===== src/rtl/pipe_scheduler.sv =====
// Pipe obstacle scheduler: scrolls a pool of pipe slots, spawns/retires pipes and keeps score.
// Optional feature macro: PIPE_SPEEDUP_EN (scroll speed grows with score, capped at 4 px/frame).
module pipe_scheduler #(
    parameter int NUM_PIPES    = 3,
    parameter int SPEED        = 1,
    parameter int SPAWN_X      = 550,
    parameter int SPAWN_FRAMES = 120,
    parameter int GAP_MIN      = 80,
    parameter int BIRD_X       = 200
) (
    input  logic                   Clk,
    input  logic                   Reset_n,
    input  logic                   FrameTick,
    input  logic                   Start,
    input  logic                   Collide,
    input  logic                   Restart,
    output logic [10*NUM_PIPES-1:0] PipeX,
    output logic [10*NUM_PIPES-1:0] PipeY,
    output logic [NUM_PIPES-1:0]   PipeValid,
    output logic                   Running,
    output logic [7:0]             Score,
    output logic                   ScorePulse
);

    typedef enum logic [1:0] {
        ST_IDLE = 2'd0,
        ST_RUN  = 2'd1,
        ST_DEAD = 2'd2
    } state_e;

    localparam logic [9:0] SPAWN_X_C  = 10'(SPAWN_X);
    localparam logic [9:0] GAP_MIN_C  = 10'(GAP_MIN);
    localparam logic [9:0] BIRD_X_C   = 10'(BIRD_X);
    localparam logic [9:0] SPEED_C    = 10'(SPEED);
    localparam logic [7:0] CNT_LAST_C = 8'(SPAWN_FRAMES - 1);

    function automatic logic [9:0] lfsr_next(input logic [9:0] cur);
        return {cur[8:0], cur[9] ^ cur[6]};
    endfunction

    state_e                        state_q, state_d;
    logic [NUM_PIPES-1:0][9:0]     x_q, x_d;
    logic [NUM_PIPES-1:0][9:0]     y_q, y_d;
    logic [NUM_PIPES-1:0]          v_q, v_d;
    logic [7:0]                    score_q, score_d;
    logic                          pulse_q, pulse_d;
    logic                          running_q, running_d;
    logic [7:0]                    cnt_q, cnt_d;
    logic [9:0]                    lfsr_q;
    logic [9:0]                    speed_cur_s;
    logic [9:0]                    new_x_s;
    logic [2:0]                    events_s;
    logic [8:0]                    score_sum_s;
    logic                          taken_s;

`ifdef PIPE_SPEEDUP_EN
    logic [9:0] speed_sum_s;
    assign speed_sum_s = SPEED_C + {5'd0, score_q[7:3]};
    assign speed_cur_s = (speed_sum_s > 10'd4) ? 10'd4 : speed_sum_s;
`else
    assign speed_cur_s = SPEED_C;
`endif

    // Next-state logic for the game FSM, pipe slots, score and spawn counter.
    always_comb begin
        state_d     = state_q;
        x_d         = x_q;
        y_d         = y_q;
        v_d         = v_q;
        score_d     = score_q;
        pulse_d     = 1'b0;
        cnt_d       = cnt_q;
        new_x_s     = 10'd0;
        events_s    = 3'd0;
        score_sum_s = 9'd0;
        taken_s     = 1'b0;
        case (state_q)
            ST_IDLE: begin
                x_d     = '0;
                y_d     = '0;
                v_d     = '0;
                score_d = 8'd0;
                if (Start) begin
                    state_d = ST_RUN;
                    cnt_d   = CNT_LAST_C;
                end else begin
                    state_d = ST_IDLE;
                end
            end
            ST_RUN: begin
                if (Collide) begin
                    state_d = ST_DEAD;
                end else if (FrameTick) begin
                    for (int i = 0; i < NUM_PIPES; i++) begin
                        if (v_q[i]) begin
                            if (x_q[i] <= speed_cur_s) begin
                                v_d[i] = 1'b0;
                            end else begin
                                new_x_s = x_q[i] - speed_cur_s;
                                x_d[i]  = new_x_s;
                                if ((x_q[i] >= BIRD_X_C) && (new_x_s < BIRD_X_C)) begin
                                    events_s = events_s + 3'd1;
                                end else begin
                                    events_s = events_s;
                                end
                            end
                        end else begin
                            v_d[i] = 1'b0;
                        end
                    end
                    // Spawn only into a slot that was already free before this tick.
                    if (cnt_q == CNT_LAST_C) begin
                        cnt_d = 8'd0;
                        for (int i = 0; i < NUM_PIPES; i++) begin
                            if (!v_q[i] && !taken_s) begin
                                taken_s = 1'b1;
                                x_d[i]  = SPAWN_X_C;
                                y_d[i]  = GAP_MIN_C + {3'b000, lfsr_q[6:0]};
                                v_d[i]  = 1'b1;
                            end else begin
                                taken_s = taken_s;
                            end
                        end
                    end else begin
                        cnt_d = cnt_q + 8'd1;
                    end
                    score_sum_s = {1'b0, score_q} + {6'd0, events_s};
                    if (score_sum_s > 9'd255) begin
                        score_d = 8'd255;
                    end else begin
                        score_d = score_sum_s[7:0];
                    end
                    pulse_d = (events_s != 3'd0);
                end else begin
                    state_d = ST_RUN;
                end
            end
            ST_DEAD: begin
                if (Restart) begin
                    state_d = ST_IDLE;
                    x_d     = '0;
                    y_d     = '0;
                    v_d     = '0;
                    score_d = 8'd0;
                end else begin
                    state_d = ST_DEAD;
                end
            end
            default: begin
                state_d = ST_IDLE;
                x_d     = '0;
                y_d     = '0;
                v_d     = '0;
                score_d = 8'd0;
            end
        endcase
        running_d = (state_d == ST_RUN);
    end

    // State and output registers; the LFSR free-runs in every state.
    always_ff @(posedge Clk or negedge Reset_n) begin
        if (!Reset_n) begin
            state_q   <= ST_IDLE;
            x_q       <= '0;
            y_q       <= '0;
            v_q       <= '0;
            score_q   <= 8'd0;
            pulse_q   <= 1'b0;
            running_q <= 1'b0;
            cnt_q     <= 8'd0;
            lfsr_q    <= 10'h001;
        end else begin
            state_q   <= state_d;
            x_q       <= x_d;
            y_q       <= y_d;
            v_q       <= v_d;
            score_q   <= score_d;
            pulse_q   <= pulse_d;
            running_q <= running_d;
            cnt_q     <= cnt_d;
            lfsr_q    <= lfsr_next(lfsr_q);
        end
    end

    assign PipeX      = x_q;
    assign PipeY      = y_q;
    assign PipeValid  = v_q;
    assign Running    = running_q;
    assign Score      = score_q;
    assign ScorePulse = pulse_q;

endmodule


===== config.mk =====
export PLATFORM = ihp-sg13g2
export DESIGN_NAME = pipe_scheduler
export DESIGN_NICKNAME = d
export VERILOG_FILES = /design/src/rtl/pipe_scheduler.sv
export SDC_FILE = /design/constraint.sdc
export NUM_CORES = 1
export LEC_CHECK = 0
export BUFFER_PORTS_ARGS = -buffer_cell sg13g2_buf_2
export CORE_MARGIN = 20
export CORE_UTILIZATION = 40
export DETAILED_ROUTE_END_ITERATION = 10
export GPL_ROUTABILITY_DRIVEN = 0
export GPL_TIMING_DRIVEN = 0
export PLACE_DENSITY_LB_ADDON = 0.05
export SLEW_MARGIN = 20
export SYNTH_ARGS = -nofsm -noshare
export SYNTH_HDL_FRONTEND = slang
export SYNTH_SLANG_ARGS = --single-unit

===== constraint.sdc =====
create_clock -name Clk -period 1.45 [get_ports Clk]
set_clock_uncertainty 0.15 [all_clocks]
set_input_delay 0.0725 -clock Clk [delete_from_list [all_inputs] [get_ports Clk]]
set_output_delay 0.0725 -clock Clk [all_outputs]
set_load 0.005 [all_outputs]

# Word-level counts from Yosys, hierarchy flattened
# Cells that the tools add are included.
# totals
wordCells	142
regBits	93
# op_classes
reduce_logical	17
n_eq_ne	12
bitwise	1
order_cmp	10
n_addsub	8
n_mux	81
# op_table
cell	count
2-to-1 mux 30 bit	7
2-to-1 mux 10 bit	12
case mux 30 bit (2 select lines)	2
2-to-1 mux 8 bit	8
2-to-1 mux 3 bit	19
case mux 8 bit (2 select lines)	2
greater-or-equal comparator 10 x 8 -> 1 bit (second input constant)	3
less-or-equal comparator 10 x 1 -> 1 bit (second input constant)	3
< comparator 10 x 8 -> 1 bit (second input constant)	3
subtractor 10 x 1 -> 10 bit (second input constant)	3
2-to-1 mux 1 bit	26
inequality test 2 bit (second input constant)	8
AND reduction 5 bit	3
adder 8 x 3 -> 9 bit	1
greater-than comparator 9 x 8 -> 1 bit (second input constant)	1
adder 7 x 7 -> 8 bit (first input constant)	1
adder 8 x 1 -> 8 bit (second input constant)	1
== test 8 x 7 -> 1 bit (second input constant)	1
adder 3 x 1 -> 3 bit (second input constant)	2
2-to-1 mux 2 bit	3
case mux 2 bit (3 select lines)	1
case mux 3 bit (2 select lines)	1
logical AND 1 bit	5
== test 2 x 1 -> 1 bit (second input constant)	2
8 further kinds	11

# Depth between registers and ports, before layout
# Gate-level depths: netlist of the first run.
# depth
depth_word	29
depth_mapped	11

# Least setup slack after synthesis of the first run
# No wires, ideal clock.
# synth_timing
path_type	reg-to-reg
startpoint	reg x_q, in the netlist PipeX[23]
endpoint	reg score_q[7] (netlist: Score[7])
setup_time_ns	0.124
synth_period_minus_slack_ns	1.450
t_required_ns	1.176
n_path_buf	2
path_stages_with_launch	9
path_slack_ns	0.000
arrival_time_ns	1.176
path_cell_list	dfrbpq_1 > and4_1 > nand4_1 > buf_8 > nor4_2 > or4_1 > buf_8 > nand4_1 > a21oi_1
# synth_via
elab_chain_cells	15
elab_cells_between_ends	17
cone_classes	add/sub (2); order compare (4); mux (10); reduce/logical (1)
# synth_rtl
element	line_no	text
start, declared	42	logic [NUM_PIPES-1:0][9:0] x_q, x_d;
start signal, assigned	164	x_q <= '0;
start signal, assigned	174	x_q <= x_d;
subtractor 10 x 1 -> 10 bit	99	new_x_s = x_q[i] - speed_cur_s;
< comparator 10 x 8 -> 1 bit	101	if ((x_q[i] >= BIRD_X_C) && (new_x_s < BIRD_X_C)) begin
logical AND 1 bit	101	
2-to-1 mux 3 bit	101	
2-to-1 mux 3 bit *	96	if (x_q[i] <= speed_cur_s) begin
2-to-1 mux 3 bit *	95	if (v_q[i]) begin
2-to-1 mux 3 bit *	93	end else if (FrameTick) begin
2-to-1 mux 3 bit *	91	if (Collide) begin
2-to-1 mux 3 bit *	77	case (state_q)
adder 8 x 3 -> 9 bit *	127	score_sum_s = {1'b0, score_q} + {6'd0, events_s};
greater-than comparator 9 x 8 -> 1 bit	128	if (score_sum_s > 9'd255) begin
2-to-1 mux 8 bit *	128	
2-to-1 mux 8 bit *	93	
2-to-1 mux 8 bit *	91	
case mux 8 bit (2 select lines) *	77	
end signal, assigned	177	score_q <= score_d;
end, declared	45	logic [7:0] score_q, score_d;
# Mark *: on every way between the ends. The rest lies on a longest branch, timed or not. The select of a mux whose other input is x is not followed.
# A chain may end at the register's enable or synchronous reset.

# Worst setup path in the final report of the first run
# layout_timing
startpoint	reg x_q, in the netlist PipeX[9]
endpoint	reg score_q[2] (netlist: Score[2])
# layout_via
elab_chain_cells	29
elab_cells_between_ends	31
cone_classes	add/sub (4); order compare (4); mux (22); reduce/logical (1)
# layout_rtl
element	line_no
subtractor 10 x 1 -> 10 bit	99
< comparator 10 x 8 -> 1 bit	101
logical AND 1 bit	101
2-to-1 mux 1 bit	101
2-to-1 mux 1 bit *	96
2-to-1 mux 1 bit *	95
2-to-1 mux 3 bit *	93
2-to-1 mux 3 bit *	91
[... 13 more ...]	n/a
2-to-1 mux 3 bit *	91
2-to-1 mux 3 bit *	77
adder 8 x 3 -> 9 bit *	127
greater-than comparator 9 x 8 -> 1 bit	128
2-to-1 mux 8 bit *	128
2-to-1 mux 8 bit *	93
2-to-1 mux 8 bit *	91
case mux 8 bit (2 select lines) *	77
# Marks and branches as above.

==> results of run 1 <==
==> cells by family (layout without fill, tap and decap cells) <==
| group | count (synthesis) | in the layout | share of synthesized area (%) |
|---|---|---|---|
| and+or+nand+nor | 201 | 201 | 22.7 |
| AOI/OAI and AO/OA | 133 | 133 | 15.9 |
| DFF | 86 | 86 | 50.6 |
| buffers and inverters | 68 | 303 | 7.63 |
| xor gates and xnor gates | 9 | 9 | 1.57 |
| muxes | 7 | 7 | 1.53 |
| other | 1 | 6 | 0.0872 |
==> what timing repair did <==
action / CTS / global route
setup buffers: 66 / 61
hold buffers: 5 / 0
resized for setup: 98 / 56
endpoints found under the hold margin: 11 / 0
pin swaps: 50 / 64
endpoints found under the setup margin: 67 / 74
==> synthesized netlist by cell type (10+ instances only) <==
library cell,instances
dfrbpq_1,86
a21oi_1,36
buf_1,19
nand2_1,52
nor2_1,35
o21ai_1,63
a22oi_1,16
buf_2,11
nor2b_1,10
nor3_1,15
and2_1,14
inv_1,24
nand3_1,16
==> layer usage <==
metal,vias up,global-route usage [%]
Metal4,0,0
Metal5,-,0
Metal1,2310,-
Metal2,2149,20.3
Metal3,133,13.5
==> state kept, by name, summed over array words and instances, names as in the netlist <==
| register | flops |
|---|---|
| state_q | 1 |
| PipeY | 24 |
| cnt_q | 8 |
| Running | 1 |
| PipeX | 30 |
| PipeValid | 3 |
| ScorePulse | 1 |
| Score | 8 |
| lfsr_q | 10 |
==> worst max-delay path: cells and delay by family (launching register included) <==
kind                   cells  cell delay [ps]
AND/OR/NAND/NOR            3              430
flip-flops                 1              210
buffers and inverters      2              280
AO/OA/AOI/OAI              3              340
==> worst max-delay path by stage <==
stage / end / slack (ps) / cells past startpoint / startpoint
after floorplan: Score[7] / 0.2 / 8 / PipeX[23]
after global placement: PipeY[15] / -250 / 7 / cnt_q[0]
after detailed placement: PipeX[16] / -480 / 10 / Running
after CTS: Score[3] / -90 / 9 / PipeX[20]
after global routing: Score[1] / -180 / 8 / PipeX[26]
final: Score[2] / -100 / 8 / PipeX[9]
==> metrics by stage <==
stage                     setup slack (ps)  cell area [sq um]  utilization (%)  hold slack (ps)  cells
after floorplan                      0.153               8360                -            -5.24    510
after global placement                -248               9000             44.7             36.8    581
after detailed placement              -479               9210             45.7             34.2    609
after CTS                            -87.9              11000             54.6             13.1    697
after global routing                  -185              11700             57.9             46.0    745
final                                 -101              11700             57.9             42.0    745
==> report_power, final <==
part,internal [W],switching [W]
registers,0.00345,0.0000924
clock network,0.00167,0.000776
logic,0.000987,0.00108
total,0.00610,0.00195
==> cell type report <==
cell class / count / area, sq um / share of cell area (%)
Buffer: 29 / 383 / 3.28
Clock buffer: 17 / 749 / 6.42
Clock inverter: 10 / 54.4 / 0.467
Inverter: 24 / 132 / 1.14
Multi-Input combinational cell: 350 / 3760 / 32.3
Sequential cell: 86 / 4260 / 36.5
Tie cell: 6 / 43.5 / 0.373
Timing Repair Buffer: 223 / 2280 / 19.5
==> results.sh, run 1 <==
export IMPL_status="finished, violations left"
export IMPL_failed_checks="fanout limit, setup timing"
export IMPL_portBuffers=71
export IMPL_viasPerCell=6.16
export IMPL_holdPathStages=0
export IMPL_drc=0
export IMPL_clockBufferDepth=2
export IMPL_root_buffer="buf_8"
export IMPL_drtPass1Iterations=4
export IMPL_worstReg2RegStart="PipeX[9]"
export IMPL_crit_required_ps=1450
export IMPL_grt_max_degree=17
export IMPL_fin_ws_ps=-101
export IMPL_worstPathCellList="nor4_2 -> buf_2 -> nand3_1 -> buf_2 -> nor4_2 -> a221oi_1 -> a21o_1 -> a221oi_1"
export IMPL_cts_max_level=4
export IMPL_gr_total_overflow=0
export IMPL_finalHoldViolCount=0
export IMPL_fin_tns_setup_ps=-2170
export IMPL_first_iter_violations=275
export IMPL_layout_common_cells="114 x buf_1, 99 x buf_2, 63 x o21ai_1"
export IMPL_fillers=1109
export IMPL_drive_above_1_share_pct=33.2
export IMPL_min_to="lfsr_q[9]"
export IMPL_synthesis_area_sq_um=8320
export IMPL_ant_nets=0
export IMPL_p_leak_nw=614
export IMPL_min_from="lfsr_q[8]"
export IMPL_max_cap_violations=0
export IMPL_drv_fanout=1
export IMPL_area_growth_pct=40.1
export IMPL_clock_sinks=86
export IMPL_synth_main_ff_cell="dfrbpq_1"
export IMPL_path_max_fanout=5
export IMPL_ys_seq_elements=86
export IMPL_ys_warn_count=1
export IMPL_core_area_sq_um=20100
export IMPL_ir_drop_mv=8.93
export IMPL_grt_pass1_wl_microns=31400
export IMPL_grt_antenna_before_repair=0
export IMPL_wl_metal2_microns=11200
export IMPL_drt_wirelength_per_cell_microns=28.6
export IMPL_fin_nets=743
export IMPL_wl_microns=21300
export IMPL_final_common_cell="buf_1"
export IMPL_via_count=4592
export IMPL_post_synth_num_cell_types=35
export IMPL_power_density_nw_per_um2=691
export IMPL_max_stage_delay_ps=210
export IMPL_rsz0062_at_grt="yes"
export IMPL_metal3_length_microns=9410
export IMPL_place_hpwl_microns=14800
export IMPL_power_w=0.00806
export IMPL_io_pins=79
export IMPL_wl_metal4_microns=657
export IMPL_drv_slew=0
export IMPL_ys_seq_area_share_pct=50.6
export IMPL_setup_viol=47
export IMPL_rows=37
export IMPL_slew_headroom_pct=89.4
export IMPL_yosysTopAreaCellShare_pct=50.6
export IMPL_netlist_instances=505
export IMPL_tightest_slew_ps=265
export IMPL_grtUsageTotal_pct=8.25
export IMPL_finalCritPeriodShare_pct=107
export IMPL_grt_pass1_vias=4537
export IMPL_diodes=0
export IMPL_yosys_top_cells_area="dfrbpq_1 51%, o21ai_1 6.9%, nand2_1 4.5%"
export IMPL_hold_path_class="reg2reg"
export IMPL_clock_fmax_mhz=645
export IMPL_cts_tree="done"
export IMPL_cp_arrival_ps=1550
export IMPL_clk_pin_slew_ps=30
export IMPL_avgSynthCellArea_sq_um=16.5
export IMPL_timing_final_crit_period_ps=1550
export IMPL_cts_buffers=17
export IMPL_well_tap_count=0
export IMPL_endpoint_kind="register"
export IMPL_cp_slowest_cell="dfrbpq_2"
export IMPL_die_h_microns=184
export IMPL_critical_path_class="reg2reg"
export IMPL_start_util_pct=41.3
export IMPL_die_area_sq_um=34000
export IMPL_startpoint_type="register"
export IMPL_highest_layer="Metal4"
export IMPL_yosys_area_top_type="dfrbpq_1"
export IMPL_insertion_delay_ps=290
export IMPL_fp_dieW_microns=184
export IMPL_r2r_end="Score[2]"
export IMPL_r2r_worst_path_cells=8
export IMPL_regToRegSetupSlack_ps=-100
Power figures use the tool's default switching activity.
==> run 2, diff against run 1 <==
--- a/config.mk
+++ b/config.mk
@@ -11,7 +11,7 @@
 export DETAILED_ROUTE_END_ITERATION = 10
 export GPL_ROUTABILITY_DRIVEN = 0
 export GPL_TIMING_DRIVEN = 0
-export PLACE_DENSITY_LB_ADDON = 0.05
+export PLACE_DENSITY_LB_ADDON = 0.25
 export SLEW_MARGIN = 20
 export SYNTH_ARGS = -nofsm -noshare
 export SYNTH_HDL_FRONTEND = slang
==> results.sh, run 2 (synthesized netlist as in run 1, its figures left out) <==
export IMPL_status="finished, violations left"
export IMPL_failed_checks="fanout limit, setup timing"
export IMPL_drv_fanout=1
export IMPL_final_common_cell="buf_1"
export IMPL_diodes=0
export IMPL_layout_common_cells="116 x buf_1, 105 x buf_2, 63 x o21ai_1"
export IMPL_power_density_nw_per_um2=698
export IMPL_fin_nets=749
export IMPL_portBuffers=71
export IMPL_insertion_delay_ps=300
export IMPL_grt_antenna_before_repair=0
export IMPL_r2r_end="PipeX[19]"
export IMPL_grt_pass1_vias=4482
export IMPL_gr_total_overflow=0
export IMPL_holdPathStages=0
export IMPL_wl_microns=20900
export IMPL_min_from="lfsr_q[8]"
export IMPL_clock_fmax_mhz=632
export IMPL_postPlaceCellArea_sq_um=9220
export IMPL_worstReg2RegStart="cnt_q[0]"
export IMPL_drive_above_1_share_pct=32.9
export IMPL_p_leak_nw=625
export IMPL_tightest_slew_ps=256
export IMPL_drtPass1Iterations=5
export IMPL_area_growth_pct=39.7
export IMPL_whs_ps=40.1
export IMPL_ant_nets=0
export IMPL_ir_drop_mv=17.1
export IMPL_max_cap_violations=0
export IMPL_drt_wirelength_per_cell_microns=27.9
export IMPL_cts_buffers=17
export IMPL_rsz0062_at_grt="yes"
export IMPL_endpoint_kind="register"
export IMPL_die_area_sq_um=34000
export IMPL_crit_required_ps=1480
export IMPL_regToRegSetupSlack_ps=-130
export IMPL_io_pins=79
export IMPL_fin_util_pct=57.7
export IMPL_cts_tree="done"
export IMPL_path_max_fanout=4
export IMPL_grt_max_degree=17
export IMPL_fin_ws_ps=-132
export IMPL_clockBufferDepth=2
export IMPL_clk_pin_slew_ps=30
export IMPL_grtUsageTotal_pct=8.11
export IMPL_cts_max_level=4
export IMPL_slew_headroom_pct=89.8
export IMPL_timing_final_crit_period_ps=1580
export IMPL_finalInstanceArea_sq_um=11600
export IMPL_rows=37
export IMPL_clock_sinks=86
export IMPL_largest_reg_flops=30
export IMPL_finalHoldViolCount=0
export IMPL_min_to="lfsr_q[9]"
export IMPL_viasPerCell=6.25
export IMPL_cp_arrival_ps=1610
export IMPL_start_util_pct=41.3
export IMPL_startpoint_type="register"
export IMPL_drv_slew=0
export IMPL_setup_viol=44
export IMPL_root_buffer="buf_8"
export IMPL_well_tap_count=0
export IMPL_power_w=0.00811
export IMPL_critical_path_class="reg2reg"
export IMPL_place_hpwl_microns=14300
export IMPL_first_iter_violations=327
export IMPL_die_h_microns=184
export IMPL_hold_path_class="reg2reg"
export IMPL_finalCritPeriodShare_pct=109
export IMPL_via_count=4691
export IMPL_dp_slack_ps=-472
export IMPL_drc=0
export IMPL_r2r_worst_path_cells=11
export IMPL_fp_dieW_microns=184
export IMPL_core_area_sq_um=20100
export IMPL_grt_pass1_wl_microns=31000
[run 2: changes by cell type in the layout (fill, tap and decap cells not counted), moves of 3 or more]
cell / change
a21oi_2: +3
nand2_1: +6
a21oi_1: -3
buf_2: +6
nor2_2: +3
nand2_2: -6
nor2_1: -3
[run 2: power by group]
group	internal, W	total [W]	switching (W)
clock network	0.00167	0.00245	0.000774
registers	0.00344	0.00352	0.0000767
logic	0.00103	0.00215	0.00112
total	0.00615	0.00811	0.00197
[run 2: cell type report]
| class | instances | area (sq um) |
|---|---|---|
| sequential | 86 | 4260 |
| clock inverter | 10 | 54.4 |
| clock buffer | 17 | 749 |
| multi-input combinational | 350 | 3760 |
| tie | 6 | 43.5 |
| fill | 1070 | 8510 |
| timing repair buffer | 227 | 2250 |
| buffer | 31 | 386 |
| inverter | 24 | 132 |
[run 2: layer usage]
layer | routed length (microns) | share of wire (%) | global-route usage, %
Metal2 | 10900 | 52 | 20.5
Metal3 | 8890 | 42 | 12.5
Metal4 | 1060 | 5.0 | 0.321
Metal5 | 59 | 0.28 | 0.114
[run 2: critical path, cell delays in order (launching register included)]
cell and delay [ps]:
dfrbpq_2 180, nand3_1 130, buf_2 120, or4_1 180
buf_8 90, nor3_2 120, buf_1 110, buf_1 80
buf_1 80, buf_2 80, a21oi_2 60, nor3_2 90
[run 2: how the worst max path moves through the flow]
stage	slack [ps]	cells past startpoint	start	end
3_3_place_gp	-210	7	cnt_q[0]	PipeY[15]
3_5_place_dp	-470	11	Running	PipeX[24]
2_1_floorplan	0.2	8	PipeX[23]	Score[7]
5_1_grt	-240	11	cnt_q[0]	PipeX[19]
4_1_cts	-60	8	PipeX[23]	Score[1]
6_report	-130	11	cnt_q[0]	PipeX[19]
[run 2: stage by stage]
step                TNS, ps  cells
floorplan                 0    510
global placement     -12740    581
detailed placement   -20490    611
CTS                    -407    707
global route          -6960    751
finish                -2380    751
[run 2: what timing repair did]
item	4_1_cts	5_1_grt
hold endpoints to repair	11	0
setup endpoints to repair	67	72
setup buffers	73	56
gates resized for setup	84	67
pin swaps	45	79
hold buffers	6	0
==> run 3, diff against run 2 <==
--- a/config.mk
+++ b/config.mk
@@ -5,6 +5,7 @@
 export SDC_FILE = /design/constraint.sdc
 export NUM_CORES = 1
 export LEC_CHECK = 0
+export ABC_AREA = 1
 export BUFFER_PORTS_ARGS = -buffer_cell sg13g2_buf_2
 export CORE_MARGIN = 20
 export CORE_UTILIZATION = 40
==> results.sh, run 3 <==
export IMPL_status="finished, violations left"
export IMPL_failed_checks="fanout limit, setup timing"
export IMPL_drive_above_1_share_pct=36.4
export IMPL_dp_cells=636
export IMPL_finalCritPeriodShare_pct=133
export IMPL_slew_headroom_pct=89.4
export IMPL_grt_antenna_before_repair=0
export IMPL_final_common_cell="buf_1"
export IMPL_clkPwrFrac_pct=26.7
export IMPL_die_h_microns=183
export IMPL_drc=0
export IMPL_synthesis_area_sq_um=8130
export IMPL_crit_required_ps=1480
export IMPL_io_pins=79
export IMPL_gr_total_overflow=0
export IMPL_yosysMostFrequentCell="nand2_1"
export IMPL_clock_fmax_mhz=520
export IMPL_timing_final_crit_period_ps=1920
export IMPL_avgSynthCellArea_sq_um=15.2
export IMPL_power_density_nw_per_um2=772
export IMPL_cp_arrival_ps=1960
export IMPL_grt_pass1_vias=4530
export IMPL_ys_warn_count=1
export IMPL_fillers=972
export IMPL_finalInstanceArea_sq_um=12100
export IMPL_synth_comb_area_leader="simple AND/OR/NAND/NOR gates"
export IMPL_diodes=0
export IMPL_critical_path_class="reg2reg"
export IMPL_cts_tree="done"
export IMPL_p_seq_share_pct=40.2
export IMPL_viasPerCell=5.79
export IMPL_synth_compound_area_share_pct=11.5
export IMPL_synth_area_mux_share_pct=0.670
export IMPL_first_iter_violations=344
export IMPL_area_growth_pct=48.5
export IMPL_path_max_fanout=6
export IMPL_cts_buffers=17
export IMPL_yosys_top_cells_area="dfrbpq_1 52%, nand2_1 7.9%, o21ai_1 7.6%"
export IMPL_rsz0062_at_grt="yes"
export IMPL_grtUsageTotal_pct=8.07
export IMPL_start_util_pct=42.0
export IMPL_endpoint_kind="register"
export IMPL_layout_cells_non_filler=826
export IMPL_drv_slew=0
export IMPL_synth_xor_area_share_pct=1.79
export IMPL_insertion_delay_ps=300
export IMPL_intPower_w=0.00699
export IMPL_p_leak_nw=561
export IMPL_core_area_sq_um=19300
export IMPL_synth_main_ff_cell="dfrbpq_1"
export IMPL_yosys_area_top_type="dfrbpq_1"
export IMPL_finalHoldViolCount=0
export IMPL_fin_nets=820
export IMPL_clk_pin_slew_ps=30
export IMPL_largest_reg_flops=30
export IMPL_ant_nets=0
export IMPL_max_cap_violations=0
export IMPL_swShare_pct=25.0
export IMPL_startpoint_type="register"
export IMPL_grt_pass1_wl_microns=30600
export IMPL_rows=36
export IMPL_netlist_instances=536
export IMPL_drtPass1Iterations=5
export IMPL_well_tap_count=0
export IMPL_cts_max_level=4
export IMPL_yosysTopAreaCellShare_pct=51.8
export IMPL_tightest_slew_ps=265
export IMPL_clock_sinks=86
export IMPL_hold_path_class="in2reg"
export IMPL_clockBufferDepth=2
export IMPL_switchingPower_w=0.00233
export IMPL_synthTopCellsByCount="88 x nand2_1, 86 x dfrbpq_1, 68 x o21ai_1"
export IMPL_ys_seq_elements=86
export IMPL_place_hpwl_microns=13700
export IMPL_drt_wirelength_per_cell_microns=25.7
export IMPL_fp_dieW_microns=183
export IMPL_grt_max_degree=17
export IMPL_postPlaceCellArea_sq_um=9050
export IMPL_dp_slack_ps=-740
export IMPL_fin_ws_ps=-472
export IMPL_drv_fanout=1
export IMPL_die_area_sq_um=33300
export IMPL_ir_drop_mv=9.09
export IMPL_layout_common_cells="154 x buf_1, 89 x buf_2, 69 x nand2_1"
export IMPL_portBuffers=72
export IMPL_ys_seq_area_share_pct=51.8
export IMPL_synthSimpleGateAreaFrac_pct=27.2
export IMPL_post_synth_num_cell_types=34
export IMPL_p_comb_share_pct=33.1
export IMPL_via_count=4784
export IMPL_wl_microns=21200
export IMPL_setup_viol=49
export IMPL_root_buffer="buf_8"
==> run 3: changes by cell type after synthesis, sizes merged, moves of 5 or more <==
cell,previous run,this run
nand2,52,121
inv,24,67
buf,44,18
a21oi,38,17
nor2,36,57
and2,14,2
a22oi,16,6
and3,7,1
nor2b,10,4
a221oi,9,4
and4,5,0
nor4,13,8
o21ai,63,68
==> run 3: repair_timing <==
action,in CTS,in global routing
gates resized for setup,109,66
endpoints found under the setup margin,73,72
setup buffers,90,80
endpoints found under the hold margin,9,0
pin swaps,37,56
hold buffers,4,0
==> run 3: power by group through the flow <==
stage / sequential [W] / combinational, W / clock [W]
finish: 0.00375 / 0.00309 / 0.00248
CTS: 0.00373 / 0.00268 / 0.00252
detailed placement: 0.00375 / 0.00149 / 0
floorplan: 0.00373 / 0.000873 / 0
global route: 0.00377 / 0.00329 / 0.00261
global placement: 0.00375 / 0.00138 / 0
==> run 3: through the flow <==
step	power [W]	TNS, ps	hold WS [ps]	util, %
6_report	0.00932	-8140	36.1	62.4
5_1_grt	0.00967	-13930	35.1	62.4
4_1_cts	0.00894	-7120	14.4	58.4
3_5_place_dp	0.00524	-32430	36.2	46.8
3_3_place_gp	0.00512	-32220	35.7	46.0
2_1_floorplan	0.00461	-2250	5.11	-
==> run 3: cell type report <==
cell class,instances,area (sq um),share of cell area [%]
plain buffers,17,310,2.57
clock buffers,21,778,6.45
clock inverters,10,54.4,0.451
inverters,67,443,3.67
multi-input cells,364,3600,29.8
flip-flops and latches,86,4270,35.4
tie cells,6,43.5,0.361
repair buffers,255,2570,21.3
==> run 3: cells by family (layout without fill, tap and decap cells) <==
kind of cell | count (synthesis) | in the layout
compound gates | 98 | 98
xor+xnor | 10 | 10
buf+inv | 85 | 370
flops | 86 | 86
mux | 3 | 3
other cells | 1 | 6
simple gates | 253 | 253
==> run 3: worst paths after layout <==
kind,cells past startpoint,start,to,slack [ps]
min in group asynchronous,3,Reset_n,Score[5],180
max,18,PipeValid[2],Score[3],-470
min reg2reg,0,lfsr_q[8],lfsr_q[9],40
max reg2reg,18,PipeValid[2],Score[3],-470
max in group asynchronous,5,Reset_n,PipeX[26],500
min,6,FrameTick,ScorePulse,40
==> run 3: metal layers <==
layer   part of all wire, %  wire length [microns]  up-vias  GRT usage, %
Metal4                  4.2                    900        0         0.108
Metal3                   42                   8890      185          12.5
Metal2                   54                  11400     2205          20.6
Metal1                    -                      -     2394             -
Metal5                    0                      0        -             0
==> run 3: worst max-delay path, cell delays in order (launching register included) <==
cell and delay, ps:
dfrbpq_2 200, inv_4 40, buf_16 70, nor3_2 110
buf_1 120, nand2_2 70, inv_2 50, nand2_2 60
nand2_2 60, xnor2_1 100, nand3_1 120, nand2_2 60
nand3_1 140, nor3_2 110, nand3_1 130, buf_8 120
nand2_2 30, nand2_2 50, nand2_2 30
